**src/rtl/vending_pkg.sv**
```systemverilog
// Shared definitions for the change dispenser: coin values, the payout
// state encoding, the coin selector and helper functions.
package vending_pkg;

  localparam logic [15:0] COIN_50_VALUE = 16'd50;
  localparam logic [15:0] COIN_10_VALUE = 16'd10;
  localparam logic [15:0] COIN_5_VALUE  = 16'd5;

  typedef enum logic [2:0] {
    ST_IDLE   = 3'd0,
    ST_SELECT = 3'd1,
    ST_EJECT  = 3'd2,
    ST_GAP    = 3'd3,
    ST_FINISH = 3'd4,
    ST_FAULT  = 3'd5
  } state_t;

  typedef enum logic [1:0] {
    COIN_NONE = 2'd0,
    COIN_5    = 2'd1,
    COIN_10   = 2'd2,
    COIN_50   = 2'd3
  } coin_t;

  // Greedy choice: the largest coin that still fits into the value owed.
  function automatic coin_t selectCoin(input logic [15:0] value);
    if (value >= COIN_50_VALUE) begin
      return COIN_50;
    end else if (value >= COIN_10_VALUE) begin
      return COIN_10;
    end else if (value >= COIN_5_VALUE) begin
      return COIN_5;
    end
    return COIN_NONE;
  endfunction

  // Currency value of a coin type; COIN_NONE is worth nothing.
  function automatic logic [15:0] coinValue(input coin_t coin);
    case (coin)
      COIN_50: return COIN_50_VALUE;
      COIN_10: return COIN_10_VALUE;
      COIN_5:  return COIN_5_VALUE;
      default: return 16'd0;
    endcase
  endfunction

endpackage

```
**src/rtl/dispense_timer.sv**
```systemverilog
// Down-counter shared by the inter-coin gap and the hopper acknowledge
// timeout. Loading N makes o_expired rise after N enabled cycles, so a
// phase that loads N-1 on entry lasts exactly N cycles.
module dispense_timer #(
  parameter int WIDTH = 16
) (
  input  logic             clk,
  input  logic             rst,
  input  logic             i_load,
  input  logic [WIDTH-1:0] i_loadValue,
  input  logic             i_enable,
  output logic             o_expired
);

  logic [WIDTH-1:0] r_count;

  // Load takes priority; otherwise count down while enabled and stop at zero.
  always_ff @(posedge clk or posedge rst) begin
    if (rst) begin
      r_count <= '0;
    end else if (i_load) begin
      r_count <= i_loadValue;
    end else if (i_enable && (r_count != '0)) begin
      r_count <= r_count - 1'b1;
    end
  end

  assign o_expired = (r_count == '0);

endmodule

```
**src/rtl/change_dispenser.sv**
```systemverilog
// Coin payout controller: pays an amount greedily in 50/10/5 coins through a
// hopper handshake, spacing coins by a gap and faulting if the hopper stalls.
// Every output is a flop loaded from the next-state view of the FSM.
module change_dispenser
  import vending_pkg::*;
#(
  parameter int GAP_CYCLES     = 16,
  parameter int TIMEOUT_CYCLES = 50000
) (
  input  logic        clk,
  input  logic        rst,
  input  logic        start,
  input  logic [15:0] amount,
  input  logic        coin_ack,
  output logic        eject_50,
  output logic        eject_10,
  output logic        eject_5,
  output logic        busy,
  output logic        done,
  output logic        fault,
  output logic [15:0] remaining,
  output logic [2:0]  residue
);

  localparam int MAX_CYCLES = (GAP_CYCLES > TIMEOUT_CYCLES) ? GAP_CYCLES : TIMEOUT_CYCLES;
  localparam int TIMER_W    = $clog2(MAX_CYCLES + 1);
  localparam logic [TIMER_W-1:0] GAP_LOAD     = TIMER_W'(GAP_CYCLES - 1);
  localparam logic [TIMER_W-1:0] TIMEOUT_LOAD = TIMER_W'(TIMEOUT_CYCLES - 1);

  state_t r_state;
  state_t w_nextState;
  coin_t  r_coin;
  coin_t  w_nextCoin;

  logic        r_eject50;
  logic        r_eject10;
  logic        r_eject5;
  logic        r_busy;
  logic        r_done;
  logic        r_fault;
  logic [15:0] r_remaining;
  logic [2:0]  r_residue;

  logic        w_nextEject50;
  logic        w_nextEject10;
  logic        w_nextEject5;
  logic        w_nextBusy;
  logic        w_nextDone;
  logic        w_nextFault;
  logic [15:0] w_nextRemaining;
  logic [2:0]  w_nextResidue;
  logic [15:0] w_coinValue;

  logic               w_startAccepted;
  logic               w_ackAccepted;
  logic               w_timeout;
  logic               w_timerExpired;
  logic               w_timerLoad;
  logic               w_timerEnable;
  logic [TIMER_W-1:0] w_timerLoadValue;

  assign w_startAccepted = start && ((r_state == ST_IDLE) || (r_state == ST_FAULT));
  assign w_ackAccepted   = coin_ack && (r_state == ST_EJECT);
  assign w_timeout       = (r_state == ST_EJECT) && !coin_ack && w_timerExpired;

  // The timer is armed with the timeout on entering EJECT and with the gap
  // length on an acknowledged coin; it only runs in those two states.
  assign w_timerLoad      = ((r_state == ST_SELECT) && (w_nextState == ST_EJECT)) || w_ackAccepted;
  assign w_timerLoadValue = (r_state == ST_SELECT) ? TIMEOUT_LOAD : GAP_LOAD;
  assign w_timerEnable    = (r_state == ST_EJECT) || (r_state == ST_GAP);

  dispense_timer #(
    .WIDTH (TIMER_W)
  ) u_timer (
    .clk         (clk),
    .rst         (rst),
    .i_load      (w_timerLoad),
    .i_loadValue (w_timerLoadValue),
    .i_enable    (w_timerEnable),
    .o_expired   (w_timerExpired)
  );

  // State and selected-coin registers.
  always_ff @(posedge clk or posedge rst) begin
    if (rst) begin
      r_state <= ST_IDLE;
      r_coin  <= COIN_NONE;
    end else begin
      r_state <= w_nextState;
      r_coin  <= w_nextCoin;
    end
  end

  // Next-state logic; the coin is chosen in SELECT and held through EJECT.
  always_comb begin
    w_nextState = r_state;
    w_nextCoin  = r_coin;
    case (r_state)
      ST_IDLE, ST_FAULT: begin
        if (start) begin
          w_nextState = ST_SELECT;
          w_nextCoin  = COIN_NONE;
        end
      end
      ST_SELECT: begin
        w_nextCoin  = selectCoin(r_remaining);
        w_nextState = (w_nextCoin == COIN_NONE) ? ST_FINISH : ST_EJECT;
      end
      ST_EJECT: begin
        if (coin_ack) begin
          w_nextState = ST_GAP;
        end else if (w_timerExpired) begin
          w_nextState = ST_FAULT;
        end
      end
      ST_GAP: begin
        if (w_timerExpired) begin
          w_nextState = ST_SELECT;
        end
      end
      ST_FINISH: begin
        w_nextState = ST_IDLE;
      end
      default: begin
        w_nextState = ST_IDLE;
        w_nextCoin  = COIN_NONE;
      end
    endcase
  end

  // Next values of the registered outputs, derived from the upcoming state
  // so that each output lines up with the state it belongs to.
  always_comb begin
    w_nextEject50 = (w_nextState == ST_EJECT) && (w_nextCoin == COIN_50);
    w_nextEject10 = (w_nextState == ST_EJECT) && (w_nextCoin == COIN_10);
    w_nextEject5  = (w_nextState == ST_EJECT) && (w_nextCoin == COIN_5);
    w_nextBusy    = (w_nextState == ST_SELECT) || (w_nextState == ST_EJECT) ||
                    (w_nextState == ST_GAP);
    w_nextDone    = (w_nextState == ST_FINISH);
    w_coinValue   = coinValue(r_coin);

    w_nextFault = r_fault;
    if (w_startAccepted) begin
      w_nextFault = 1'b0;
    end else if (w_timeout) begin
      w_nextFault = 1'b1;
    end

    w_nextRemaining = r_remaining;
    if (w_startAccepted) begin
      w_nextRemaining = amount;
    end else if (w_ackAccepted) begin
      w_nextRemaining = (r_remaining >= w_coinValue) ? (r_remaining - w_coinValue) : 16'd0;
    end

    w_nextResidue = r_residue;
    if (w_startAccepted) begin
      w_nextResidue = 3'd0;
    end else if (w_nextState == ST_FINISH) begin
      w_nextResidue = r_remaining[2:0];
    end
  end

  // Output registers.
  always_ff @(posedge clk or posedge rst) begin
    if (rst) begin
      r_eject50   <= 1'b0;
      r_eject10   <= 1'b0;
      r_eject5    <= 1'b0;
      r_busy      <= 1'b0;
      r_done      <= 1'b0;
      r_fault     <= 1'b0;
      r_remaining <= 16'd0;
      r_residue   <= 3'd0;
    end else begin
      r_eject50   <= w_nextEject50;
      r_eject10   <= w_nextEject10;
      r_eject5    <= w_nextEject5;
      r_busy      <= w_nextBusy;
      r_done      <= w_nextDone;
      r_fault     <= w_nextFault;
      r_remaining <= w_nextRemaining;
      r_residue   <= w_nextResidue;
    end
  end

  assign eject_50  = r_eject50;
  assign eject_10  = r_eject10;
  assign eject_5   = r_eject5;
  assign busy      = r_busy;
  assign done      = r_done;
  assign fault     = r_fault;
  assign remaining = r_remaining;
  assign residue   = r_residue;

endmodule

```
**config.mk**
```make
export PLATFORM = asap7
export DESIGN_NAME = change_dispenser
export DESIGN_NICKNAME = d
export VERILOG_FILES = /design/src/rtl/vending_pkg.sv /design/src/rtl/dispense_timer.sv /design/src/rtl/change_dispenser.sv
export SDC_FILE = /design/constraint.sdc
export NUM_CORES = 1
export LEC_CHECK = 0
export ABC_AREA = 1
export BUFFER_PORTS_ARGS = -buffer_cell BUFx2_ASAP7_75t_R
export CORE_AREA = 1 1 10.4 10.6
export CORNER = TC
export CTS_CLUSTER_DIAMETER = 30
export DETAILED_ROUTE_END_ITERATION = 7
export DIE_AREA = 0 0 11.4 11.6
export GPL_ROUTABILITY_DRIVEN = 0
export GPL_TIMING_DRIVEN = 1
export PLACE_DENSITY = 0.82
export SKIP_LAST_GASP = 1
export SYNTH_ARGS = -nofsm -noshare
export SYNTH_HDL_FRONTEND = slang
export SYNTH_SLANG_ARGS = --single-unit
export TNS_END_PERCENT = 5
```
**constraint.sdc**
```tcl
# times in ps, capacitances in fF
create_clock -name clk -period 435 [get_ports clk]
set_input_delay 65.25 -clock clk [delete_from_list [all_inputs] [get_ports clk]]
set_output_delay 65.25 -clock clk [all_outputs]
set_load 2 [all_outputs]
```
Word level (Yosys, flattened, before mapping)
Index checks and enable logic that the tools add are counted.

Register bits after elaboration: 46. Output and inout bits: 25. Logic and storage cells: 85.

Add/sub/neg operators: 2. Order comparisons: 4. Equal/unequal tests: 15. Mux-type cells: 28. Reduce and logical (&&, ||, !) cells: 25.

Operators by type and width (number): 2-to-1 mux 16 bit (6); 2-to-1 mux 3 bit (7); one-hot mux 6 bit (3 select lines) (1); >= comparator 16 bit (1); >= comparator 16 x 3 -> 1 bit (second input constant) (1); >= comparator 16 x 4 -> 1 bit (second input constant) (1); >= comparator 16 x 6 -> 1 bit (second input constant) (1); zero test 16 bit (1); nonzero test 16 bit (1); subtractor 16 x 1 -> 16 bit (second input constant) (1); subtractor 16 bit (1); equality test 3 x 2 -> 1 bit (second input constant) (4); 2-to-1 mux 2 bit (6); one-hot mux 3 bit (4 select lines) (1); equality test 3 bit (second input constant) (3); logical AND 1 bit (9); equality test 2 bit (second input constant) (4); nonzero test 2 bit (4); equality test 3 x 1 -> 1 bit (second input constant) (2); 2-to-1 mux 1 bit (6); one-hot mux 2 bit (3 select lines) (1); logical OR 1 bit (5); equality test 2 x 1 -> 1 bit (second input constant) (2); zero test 3 bit (1); 4 further kinds (4).

Logic depth before layout (Yosys ltp)
Gate-level depths: netlist of run 1.

Depth in word-level cells: 14. Depth in mapped cells: 14.

Cells and area by module
Synthesis of run 1 repeated with hierarchy kept, for this count alone.

Cell total of the unflattened synthesis: 427. Area total of the unflattened synthesis: 55.127 um2.

Modules (own cells, without submodules): change_dispenser (times used 1, cells each 260, area each 33.592 um2, sequential area each 11.372 um2); dispense_timer (times used 1, cells each 167, area each 21.535 um2, sequential area each 6.065 um2).

Least setup slack after synthesis of run 1
OpenSTA, ideal clock, no wires.

Path type: reg2reg. Start point: reg r_coin[0]. End point: reg r_remaining[1] (netlist: remaining[1]). Data arrival time: 342.7 ps. Data required time: 411.1 ps. Setup slack: 68.4 ps. Cell stages (with the launch flop): 15. Buffers on the path: 2. Clock period less this slack: 366.6 ps. Cells stage by stage: DFFASRHQNx1 BUFx12f INVx2 NAND2x1 NOR2x1 FAx1 INVx1 AOI21x1 NAND2x1 NOR2x1 NOR3x1 AOI21x1 INVx4 BUFx12f OAI21x1.

Word-level cells in the longest chain between the ends: 6. Elaborated cells between the ends (all ways): 9.

RTL lines: start, declared (RTL line change_dispenser.sv:32) `coin_t r_coin;`; start signal, assigned (RTL line change_dispenser.sv:90) `r_coin <= w_nextCoin;`; equality test 2 x 1 -> 1 bit or equality test 2 bit (tied branches) (RTL line vending_pkg.sv:39) `case (coin)`; one-hot mux 6 bit (3 select lines) (*) (RTL line vending_pkg.sv:39); subtractor 16 bit or >= comparator 16 bit (tied branches) (RTL line change_dispenser.sv:153) `w_nextRemaining = (r_remaining >= w_coinValue) ? (r_remaining - w_coinValue) : 16'd0;`; 2-to-1 mux 16 bit (*) (RTL line change_dispenser.sv:153); 2-to-1 mux 16 bit (*) (RTL line change_dispenser.sv:152) `end else if (w_ackAccepted) begin`; 2-to-1 mux 16 bit (*) (RTL line change_dispenser.sv:150) `if (w_startAccepted) begin`; end signal, assigned (RTL line change_dispenser.sv:182) `r_remaining <= w_nextRemaining;`; end, declared (RTL line change_dispenser.sv:41) `logic [15:0] r_remaining;`.

Mark *: on every way between the ends. The rest lies on a longest branch, timed or not. The select of a mux whose other input is x is not followed. A chain may end at the register's enable or synchronous reset.

Worst setup path in the final report of run 1
Start point: reg r_remaining[0] (netlist: remaining[0]). End point: reg r_remaining[8] (netlist: remaining[8]).

Word-level cells in the longest chain between the ends: 4. Elaborated cells between the ends (all ways): 5.

RTL lines (RTL line): subtractor 16 bit or >= comparator 16 bit (tied branches) (change_dispenser.sv:153); 2-to-1 mux 16 bit (*) (change_dispenser.sv:153); 2-to-1 mux 16 bit (*) (change_dispenser.sv:152); 2-to-1 mux 16 bit (*) (change_dispenser.sv:150).

Marked as above.

==> out/metrics.cfg, run 1 <==
[status]
status = complete, no violations

[pwr]
pwr-share-clk_pct = 6.8
netSwitchingPower_mw = 0.4749
p_comb_share_pct = 68.9
leakage_nw = 41.07
seq_power_share_pct = 24.3
power_switching_share_pct = 51.74
peakVddDrop_mv = 5.601
intPower_mw = 0.4428
power.density_cell_area_nw_per_um2 = 15630

[clocking]
hold_buffers = 0
cts_max_path_buffers = 2
insertion_delay_ps = 58
clk_pin_slew_worst_paths_ps = 46
cts_buffers = 5
h-tree-depth = 2
cts_root_buffer = BUFx2
cts_tree = built
clock_sinks = 46
ctsResizeCount = 0
post-cts-setup-buffers = 0

[sta]
fin_crit_sh_pct = 85.21
finalMaxSlewViolations = 0
fin_ws_ps = 64.33
max_clock_freq_mhz = 2698
worst_slew_pin_slew_ps = 200.6
rsz0062_at_grt = false
setup_violations = 0
fin_tns_setup_ps = 0
period_needed_ps = 370.7
hold_viol_final = 0
skew_ps = 7.532
slew_headroom_pct = 37.30

[layout]
fillers = 477
nets = 501
syn_to_final_growth_pct = 13.46
layout-drive-gt1-share_pct = 25.78
final_util_pct = 66.52
diodes = 0

[setup_path]
r2r_slack_ps = 64
worstPathRequired_ps = 472
endpoint_kind = flip-flop
path_cells = INVx1 > NOR2x1 > FAx1 > INVx1 > AOI21x1 > NAND2x1 > NOR2x1 > NOR3x1 > AOI21x1 > INVx4 > OAI21x1
r2r-end = remaining[8]
crit_slowest_cell = DFFASRHQNx1
reg2reg_depth = 11
critPathLaunchType = flip-flop
reg2reg_from = remaining[0]
path_buf_inv = 3
crit_fanout = 13
cp.arrival_ps = 407
critPathTopFamily = simple AND/OR/NAND/NOR gates
critPathKind = reg2reg
cp_slowest_stage_delay_ps = 80

[logic_synthesis]
synth_area_per_cell_um2 = 0.1331
ys_seq_area_share_pct = 33.69
synth_cell_types = 39
synth_area_um2 = 51.76
yosys_warnings = 1
synthCells = 389
ys_seq_elements = 46

[grt]
grtUsagem3_pct = 17.89
overflow = 0
grt_pass1_vias = 3413
grt_usage_pct = 8.520
grt_pass1_wl_um = 1516
gr-usage-m2_pct = 19.41
grt_max_degree = 47
top_usage_layer = M2
use_m4_pct = 2.187

[die]
start_util_pct = 58.63
core_area_um2 = 88.28
num_io_pins = 45
die_height_um = 11.60
die_width_um = 11.40
rows = 35
die_area_um2 = 132.2

[detailed_routing]
drtIter0Drc = 56
routed_wl_um = 896
detailroute.via_count = 3552
drt_pre_antenna_iters = 4
routedWlPerCell_um = 1.626
viasPerCell = 6.446
ant_nets = 0
drc_errors = 0

[job]
maxCapViolCount = 0

[placed_design]
portBuffers = 44
hpwlAfterDp_um = 701
dp_slack_ps = 72.88

[min_path]
holdPathStages = 2
hold_start = coin_ack
hold_end = fault
min_path_type = in2reg

==> per-stage QoR <==
stage | instance area, um2 | hold slack [ps] | power [mW] | cells
floorplan | 53.73 | 55.54 | 0.7944 | 434
finish | 58.73 | 14.67 | 0.9178 | 551
detailed placement | 58.04 | 57.97 | 0.8596 | 543
global placement | 58.04 | 58.86 | 0.8501 | 543
global route | 58.73 | 12.27 | 0.9578 | 551
CTS | 58.73 | 14.31 | 0.9206 | 551
==> sequential cells by signal (all words and copies together), names as in the netlist <==
register	cells
u_timer.r_count	16
done	1
r_state	3
eject_10	1
eject_5	1
fault	1
r_coin	2
residue	3
eject_50	1
remaining	16
busy	1
==> layer usage <==
metal | wire (um) | part of all wire, %
M7 | 0 | 0
M5 | 23 | 2.6
M4 | 72 | 8.0
M3 | 454 | 51
M6 | 0 | 0
M2 | 345 | 39
==> kinds of logic (layout without fill, tap and decap cells) <==
logic type / count (synthesis) / after routing / synth area share [%]
AOI/OAI and AO/OA: 109 / 109 / 24.51
xor gates and xnor gates: 20 / 20 / 6.197
adders and majority gates: 2 / 2 / 0.6479
buffers and inverters: 83 / 130 / 9.155
DFF: 46 / 46 / 33.69
other: 1 / 46 / 0.08451
and+or+nand+nor: 128 / 128 / 25.72
==> cell type report <==
cell class                 count  area (um2)  share of cell area [%]
clock inverter                 2      0.1458                  0.2483
tap                           70       2.041                   3.476
inverter                      75       3.543                   6.033
multi-input combinational    259       29.54                   50.30
tie                           46       2.012                   3.426
clock buffer                   6      0.5395                  0.9186
sequential                    46       17.44                   29.69
timing repair buffer          47       3.470                   5.909
==> worst max-delay path by stage <==
stage                       from       endpoint  depth (start not counted)
finish              remaining[0]   remaining[8]                         11
detailed placement  remaining[0]   remaining[7]                         11
CTS                 remaining[0]   remaining[7]                         11
floorplan              r_coin[0]   remaining[1]                         14
global placement       r_coin[0]  remaining[13]                         12
global route           r_coin[0]   remaining[7]                         12
==> placed cells by master, fill, tap and decap left out, types with 19 or more instances in the layout <==
master	synthesis	routed
AOI21x1	22	22
BUFx2	1	49
DFFASRHQNx1	46	46
INVx1	65	64
NAND2x1	49	49
NOR2x1	24	24
OAI21x1	47	47
TIEHIx1	1	46
XOR2x2	19	19
==> power by group through the flow <==
stage	Combinational (mW)	Sequential [mW]	Clock, mW
global placement	0.624	0.226	0
finish	0.633	0.223	0.0625
floorplan	0.578	0.217	0
CTS	0.634	0.223	0.0637
detailed placement	0.633	0.227	0
global route	0.665	0.226	0.0667
==> worst reg2reg max path, delay by kind of cell (launching register included) <==
family	cells	stage delay, ps
adder cells (fa/ha/maj)	1	24
AND/OR/NAND/NOR	4	86
buffers and inverters	3	85
flip-flops	1	80
AO/OA/AOI/OAI	3	75
==> Yosys cell counts (all sizes together) <==
library cell	instances	share of area [%]
INV	75	6.8
NAND2	56	10
OAI21	47	11
DFFASRHQN	46	34
NOR2	29	5.5
AOI21	22	5.0
XOR2	19	5.9
AO21	15	2.5
AOI22	15	4.2
AND2	12	2.1
AND3	10	1.9
BUF	8	2.3
OA21	8	1.6
NAND3	7	2.4
NOR3	5	1.8
AND4	4	0.79
OR2	2	0.34
AND5	1	0.23
AOI211	1	0.34
FA	1	0.39
MAJ	1	0.25
OAI22	1	0.28
OR3	1	0.17
OR4	1	0.20
TIEHI	1	0.085
XNOR2	1	0.31
(Power assumes the default switching activity.)
==> inputs of run 2 (changes only) <==
--- a/config.mk
+++ b/config.mk
@@ -9,6 +9,7 @@
 export BUFFER_PORTS_ARGS = -buffer_cell BUFx2_ASAP7_75t_R
 export CORE_AREA = 1 1 10.4 10.6
 export CORNER = TC
+export CTS_BUF_LIST = BUFx8_ASAP7_75t_R
 export CTS_CLUSTER_DIAMETER = 30
 export DETAILED_ROUTE_END_ITERATION = 7
 export DIE_AREA = 0 0 11.4 11.6
==> out/metrics.cfg, run 2 (same netlist as run 1, synthesis figures left out) <==
[clocking]
cts_root_buffer = BUFx8  ; was BUFx2
clk_pin_slew_worst_paths_ps = 18  ; was 46 ps
ctsResizeCount = 0  ; unchanged
hold_buffers = 0  ; unchanged
h-tree-depth = 2  ; unchanged
cts_max_path_buffers = 2  ; unchanged
insertion_delay_ps = 50  ; was 58 ps
clock_sinks = 46  ; unchanged
post-cts-setup-buffers = 0  ; unchanged
cts_tree = built  ; unchanged
cts_buffers = 5  ; unchanged

[setup_path]
startpoint = r_coin[0]  ; was remaining[0]
endpoint_kind = flip-flop  ; unchanged
worstPathRequired_ps = 465  ; was 472 ps
critPathLaunchType = flip-flop  ; unchanged
reg2reg_from = r_coin[0]  ; was remaining[0]
critPathKind = reg2reg  ; unchanged
cp.arrival_ps = 395  ; was 407 ps
crit_fanout = 13  ; unchanged

[pwr]
power.density_cell_area_nw_per_um2 = 16040  ; was 15630 nW/um2
leakage_nw = 41.92  ; was 41.07 nW
total_power_mw = 0.9501  ; was 0.9178 mW
peakVddDrop_mv = 5.674  ; was 5.601 mV

[detailed_routing]
routedWlPerCell_um = 1.655  ; was 1.626 um
detailroute.via_count = 3588  ; was 3552
viasPerCell = 6.512  ; was 6.446
drc_errors = 0  ; unchanged
ant_nets = 0  ; unchanged
drtIter0Drc = 69  ; was 56
drt_pre_antenna_iters = 2  ; was 4
routed_wl_um = 912  ; was 896 um

[die]
num_io_pins = 45  ; unchanged
start_util_pct = 58.63  ; unchanged
die_height_um = 11.60  ; unchanged
rows = 35  ; unchanged
die_width_um = 11.40  ; unchanged
die_area_um2 = 132.2  ; unchanged
core_area_um2 = 88.28  ; unchanged

[layout]
mostFrequentLayoutCells = INVx1 (64), NAND2x1 (49), OAI21x1 (47)  ; was INVx1 (64), NAND2x1 (49), BUFx2 (49)
nets = 501  ; unchanged
final_common_cell = INVx1  ; unchanged
fillers = 475  ; was 477
design_area_um2 = 59.24  ; was 58.73 um2
diodes = 0  ; unchanged
layout.cells.non_filler = 551  ; unchanged
multi_input_area_um2 = 29.54  ; unchanged
layout-drive-gt1-share_pct = 25.78  ; unchanged
seq_area_um2 = 17.44  ; unchanged
syn_to_final_growth_pct = 14.45  ; was 13.46%

[sta]
fin_crit_sh_pct = 83.70  ; was 85.21%
hold_viol_final = 0  ; unchanged
rsz0062_at_grt = false  ; unchanged
period_needed_ps = 364.1  ; was 370.7 ps
setup_violations = 0  ; unchanged
worst_slew_pin_slew_ps = 198.5  ; was 200.6 ps
fin_ws_ps = 70.89  ; was 64.33 ps
finalMaxSlewViolations = 0  ; unchanged
skew_ps = 3.557  ; was 7.532 ps
max_clock_freq_mhz = 2746  ; was 2698 MHz
fin_tns_setup_ps = 0  ; unchanged
slew_headroom_pct = 37.96  ; was 37.30%

[grt]
grt_pass1_wl_um = 1534  ; was 1516 um
grt_pass1_vias = 3421  ; was 3413
grt_usage_pct = 8.715  ; was 8.520%
overflow = 0  ; unchanged
grt_max_degree = 47  ; unchanged

[placed_design]
hpwlAfterDp_um = 701  ; unchanged
portBuffers = 44  ; unchanged
numPlacedInstances = 543  ; unchanged
dp_slack_ps = 72.88  ; unchanged
placed_area_um2 = 58.04  ; unchanged

[job]
maxCapViolCount = 0  ; unchanged

[min_path]
min_path_type = in2reg  ; unchanged
hold_start = coin_ack  ; unchanged

[status]
status = complete, no violations  ; unchanged

run 2: per-layer routing:
layer | vias to the layer above | track usage [%] | routed length [um]
M1 | 1377 | - | -
M7 | - | 0 | 0
M6 | 0 | 0 | 0
M4 | 26 | 2.128 | 74
M3 | 177 | 18.49 | 469
M2 | 2008 | 19.69 | 343
M5 | 0 | 1.994 | 24
run 2: layout make-up:
| class | instances | share of cell area (%) |
|---|---|---|
| Multi-Input combinational cell | 259 | 49.86 |
| Sequential cell | 46 | 29.44 |
| Inverter | 75 | 5.981 |
| Timing Repair Buffer | 47 | 5.858 |
| Tap cell | 70 | 3.446 |
| Tie cell | 46 | 3.397 |
| Clock buffer | 6 | 1.772 |
| Clock inverter | 2 | 0.2461 |
run 2: where the power goes:
group	switching [mW]	leakage, nW	internal [mW]
Combinational	0.383	32.9	0.252
Clock	0.0422	1.59	0.0488
Sequential	0.0532	7.46	0.171
run 2: final timing paths:
check	endpoint	slack, ps	cells past startpoint
max	remaining[10]	71	12
min	fault	30	2
max reg2reg	remaining[10]	71	12
min reg2reg	fault	58	1
max in group asynchronous	residue[1]	333	2
min in group asynchronous	busy	61	2
run 2: through the flow:
step / util (%) / hold WS [ps]
floorplan: - / 55.54
global placement: 65.75 / 58.86
detailed placement: 65.75 / 57.97
CTS: 67.10 / 29.63
global route: 67.10 / 28.93
finish: 67.10 / 29.56
run 2: worst max-delay path, cell delays in order, from the launching register on:
cell	delay, ps
DFFASRHQNx1	63
INVx2	20
NAND2x1	26
NOR2x1	20
FAx1	24
INVx1	21
AOI21x1	20
NAND2x1	17
NOR2x1	20
NOR3x1	25
AOI21x1	34
INVx4	31
OAI21x1	20
==> inputs of run 3 (changes only) <==
==> constraint.sdc (replaced) <==
# times in ps, capacitances in fF
create_clock -name clk -period 380 [get_ports clk]
set_input_delay 57 -clock clk [delete_from_list [all_inputs] [get_ports clk]]
set_output_delay 57 -clock clk [all_outputs]
set_load 2 [all_outputs]
==> out/metrics.cfg, run 3 (same netlist as run 1, synthesis figures left out) <==
[die]
core_area_um2 = 88.28  ; unchanged
rows = 35  ; unchanged
num_io_pins = 45  ; unchanged
start_util_pct = 58.63  ; unchanged
die_height_um = 11.60  ; unchanged
die_area_um2 = 132.2  ; unchanged
die_width_um = 11.40  ; unchanged

[clocking]
insertion_delay_ps = 49  ; was 50 ps
cts_buffers = 5  ; unchanged
cts_tree = built  ; unchanged
cts_max_path_buffers = 2  ; unchanged
h-tree-depth = 2  ; unchanged
hold_buffers = 0  ; unchanged
clock_sinks = 46  ; unchanged
cts_root_buffer = BUFx8  ; unchanged
clk_pin_slew_worst_paths_ps = 19  ; was 18 ps
ctsResizeCount = 0  ; unchanged
post-cts-setup-buffers = 0  ; unchanged

[sta]
slew_headroom_pct = 36.40  ; was 37.96%
fin_crit_sh_pct = 95.97  ; was 83.70%
setup_violations = 0  ; unchanged
hold_viol_final = 0  ; unchanged
skew_ps = 3.414  ; was 3.557 ps
period_needed_ps = 364.7  ; was 364.1 ps
rsz0062_at_grt = true  ; was false
finalMaxSlewViolations = 0  ; unchanged
max_clock_freq_mhz = 2742  ; was 2746 MHz
fin_tns_setup_ps = 0  ; unchanged
worst_slew_pin_slew_ps = 203.5  ; was 198.5 ps

[grt]
grt_pass1_vias = 3409  ; was 3421
top_usage_layer = M2  ; unchanged
use_m4_pct = 2.276  ; was 2.128%
overflow = 0  ; unchanged
grt_max_degree = 47  ; unchanged
gr-usage-m2_pct = 19.56  ; was 19.69%
grtUsagem3_pct = 17.94  ; was 18.49%
grt_pass1_wl_um = 1535  ; was 1534 um
grt_usage_pct = 8.599  ; was 8.715%

[pwr]
leakage_nw = 42.15  ; was 41.92 nW
seq_power_share_pct = 23.4  ; was 23.6%
pwr-share-clk_pct = 9.4  ; was 9.6%
intPower_mw = 0.5423  ; was 0.4717 mW
total_power_mw = 1.087  ; was 0.9501 mW
power_switching_share_pct = 50.13  ; was 50.35%
peakVddDrop_mv = 6.159  ; was 5.674 mV
netSwitchingPower_mw = 0.5450  ; was 0.4783 mW
p_comb_share_pct = 67.2  ; was 66.8%
power.density_cell_area_nw_per_um2 = 18330  ; was 16040 nW/um2

[layout]
syn_to_final_growth_pct = 14.59  ; was 14.45%
seq_area_um2 = 17.44  ; unchanged
layout-drive-gt1-share_pct = 25.78  ; unchanged
final_util_pct = 67.18  ; was 67.10%
nets = 502  ; was 501
diodes = 0  ; unchanged
mostFrequentLayoutCells = INVx1 (64), NAND2x1 (49), OAI21x1 (47)  ; unchanged
design_area_um2 = 59.31  ; was 59.24 um2
fillers = 465  ; was 475
multi_input_area_um2 = 29.54  ; unchanged
final_common_cell = INVx1  ; unchanged
layout.cells.non_filler = 551  ; unchanged

[detailed_routing]
routed_wl_um = 903  ; was 912 um
viasPerCell = 6.347  ; was 6.512
drt_pre_antenna_iters = 3  ; was 2
drc_errors = 0  ; unchanged
ant_nets = 0  ; unchanged
routedWlPerCell_um = 1.639  ; was 1.655 um
detailroute.via_count = 3497  ; was 3588
drtIter0Drc = 68  ; was 69

[placed_design]
numPlacedInstances = 544  ; was 543
placed_area_um2 = 58.19  ; was 58.04 um2
hpwlAfterDp_um = 701.9  ; was 701 um
portBuffers = 44  ; unchanged

[setup_path]
reg2reg_depth = 11  ; was 12
cp.arrival_ps = 395  ; about the same
cp_slowest_stage_delay_ps = 72  ; was 63 ps
worstPathRequired_ps = 411  ; was 465 ps
path_cells = INVx1 > NOR2x1 > FAx1 > INVx1 > AOI21x1 > NAND2x1 > NOR2x1 > NOR3x1 > AOI21x1 > INVx4 > OAI21x1  ; was INVx2 > NAND2x1 > NOR2x1 > FAx1 > INVx1 > AOI21x1 > NAND2x1 > NOR2x1 > NOR3x1 > AOI21x1 > INVx4 > OAI21x1
endpoint_kind = flip-flop  ; unchanged
critPathKind = reg2reg  ; unchanged
crit_slowest_cell = DFFASRHQNx1  ; unchanged
crit_fanout = 13  ; unchanged
critPathLaunchType = flip-flop  ; unchanged

[status]
status = complete, no violations  ; unchanged

[min_path]
holdPathStages = 2  ; unchanged
min_path_type = in2reg  ; unchanged

[job]
maxCapViolCount = 0  ; unchanged

==> run 3: cell count changes in the layout (fill, tap and decap cells not counted) <==
cell    delta
BUFx6f     +1
INVx3      -1
==> run 3: worst max-delay path: cells and delay by family, from the launching register on <==
family	cells	cell delay [ps]
simple gates	4	87
buf+inv	3	84
compound gates	3	74
flops	1	72
fa+ha+maj	1	24
==> run 3: worst paths after layout <==
path                              start            to  slack (ps)
setup / recovery           remaining[0]  remaining[7]          15
max in group asynchronous           rst     r_coin[1]         282
hold reg to reg                   fault         fault          61
setup reg to reg           remaining[0]  remaining[7]          15
hold / removal                 coin_ack         fault          22
min in group asynchronous           rst          busy          51
==> run 3: metrics by stage <==
| stage | hold WS, ps | setup WS [ps] |
|---|---|---|
| 2_1_floorplan | 51.73 | 13.39 |
| 3_3_place_gp | 58.35 | 23.35 |
| 3_5_place_dp | 60.08 | 13.34 |
| 4_1_cts | 22.64 | 17.16 |
| 5_1_grt | 21.97 | -1.671 |
| 6_report | 21.81 | 15.30 |
==> run 3: cell type report <==
type | instances | area share [%]
multi-input combinational | 259 | 49.80
sequential | 46 | 29.40
timing repair buffer | 48 | 6.096
inverter | 75 | 5.973
tap | 70 | 3.441
tie | 46 | 3.392
clock buffer | 6 | 1.770
clock inverter | 1 | 0.1229
==> run 3: power by group through the flow <==
stage / Combinational, mW / Clock (mW) / Sequential, mW
6_report: 0.731 / 0.102 / 0.255
5_1_grt: 0.767 / 0.107 / 0.259
4_1_cts: 0.732 / 0.103 / 0.255
3_5_place_dp: 0.729 / 0 / 0.257
3_3_place_gp: 0.719 / 0 / 0.257
2_1_floorplan: 0.661 / 0 / 0.248
==> run 3: metal layers <==
layer,wire length [um],share of wire (%),vias to the layer above
M1,-,-,1378
M2,345,38,1925
M3,454,50,169
M4,75,8.3,25
M5,27,3.0,0
M6,0,0,0
M7,0,0,-
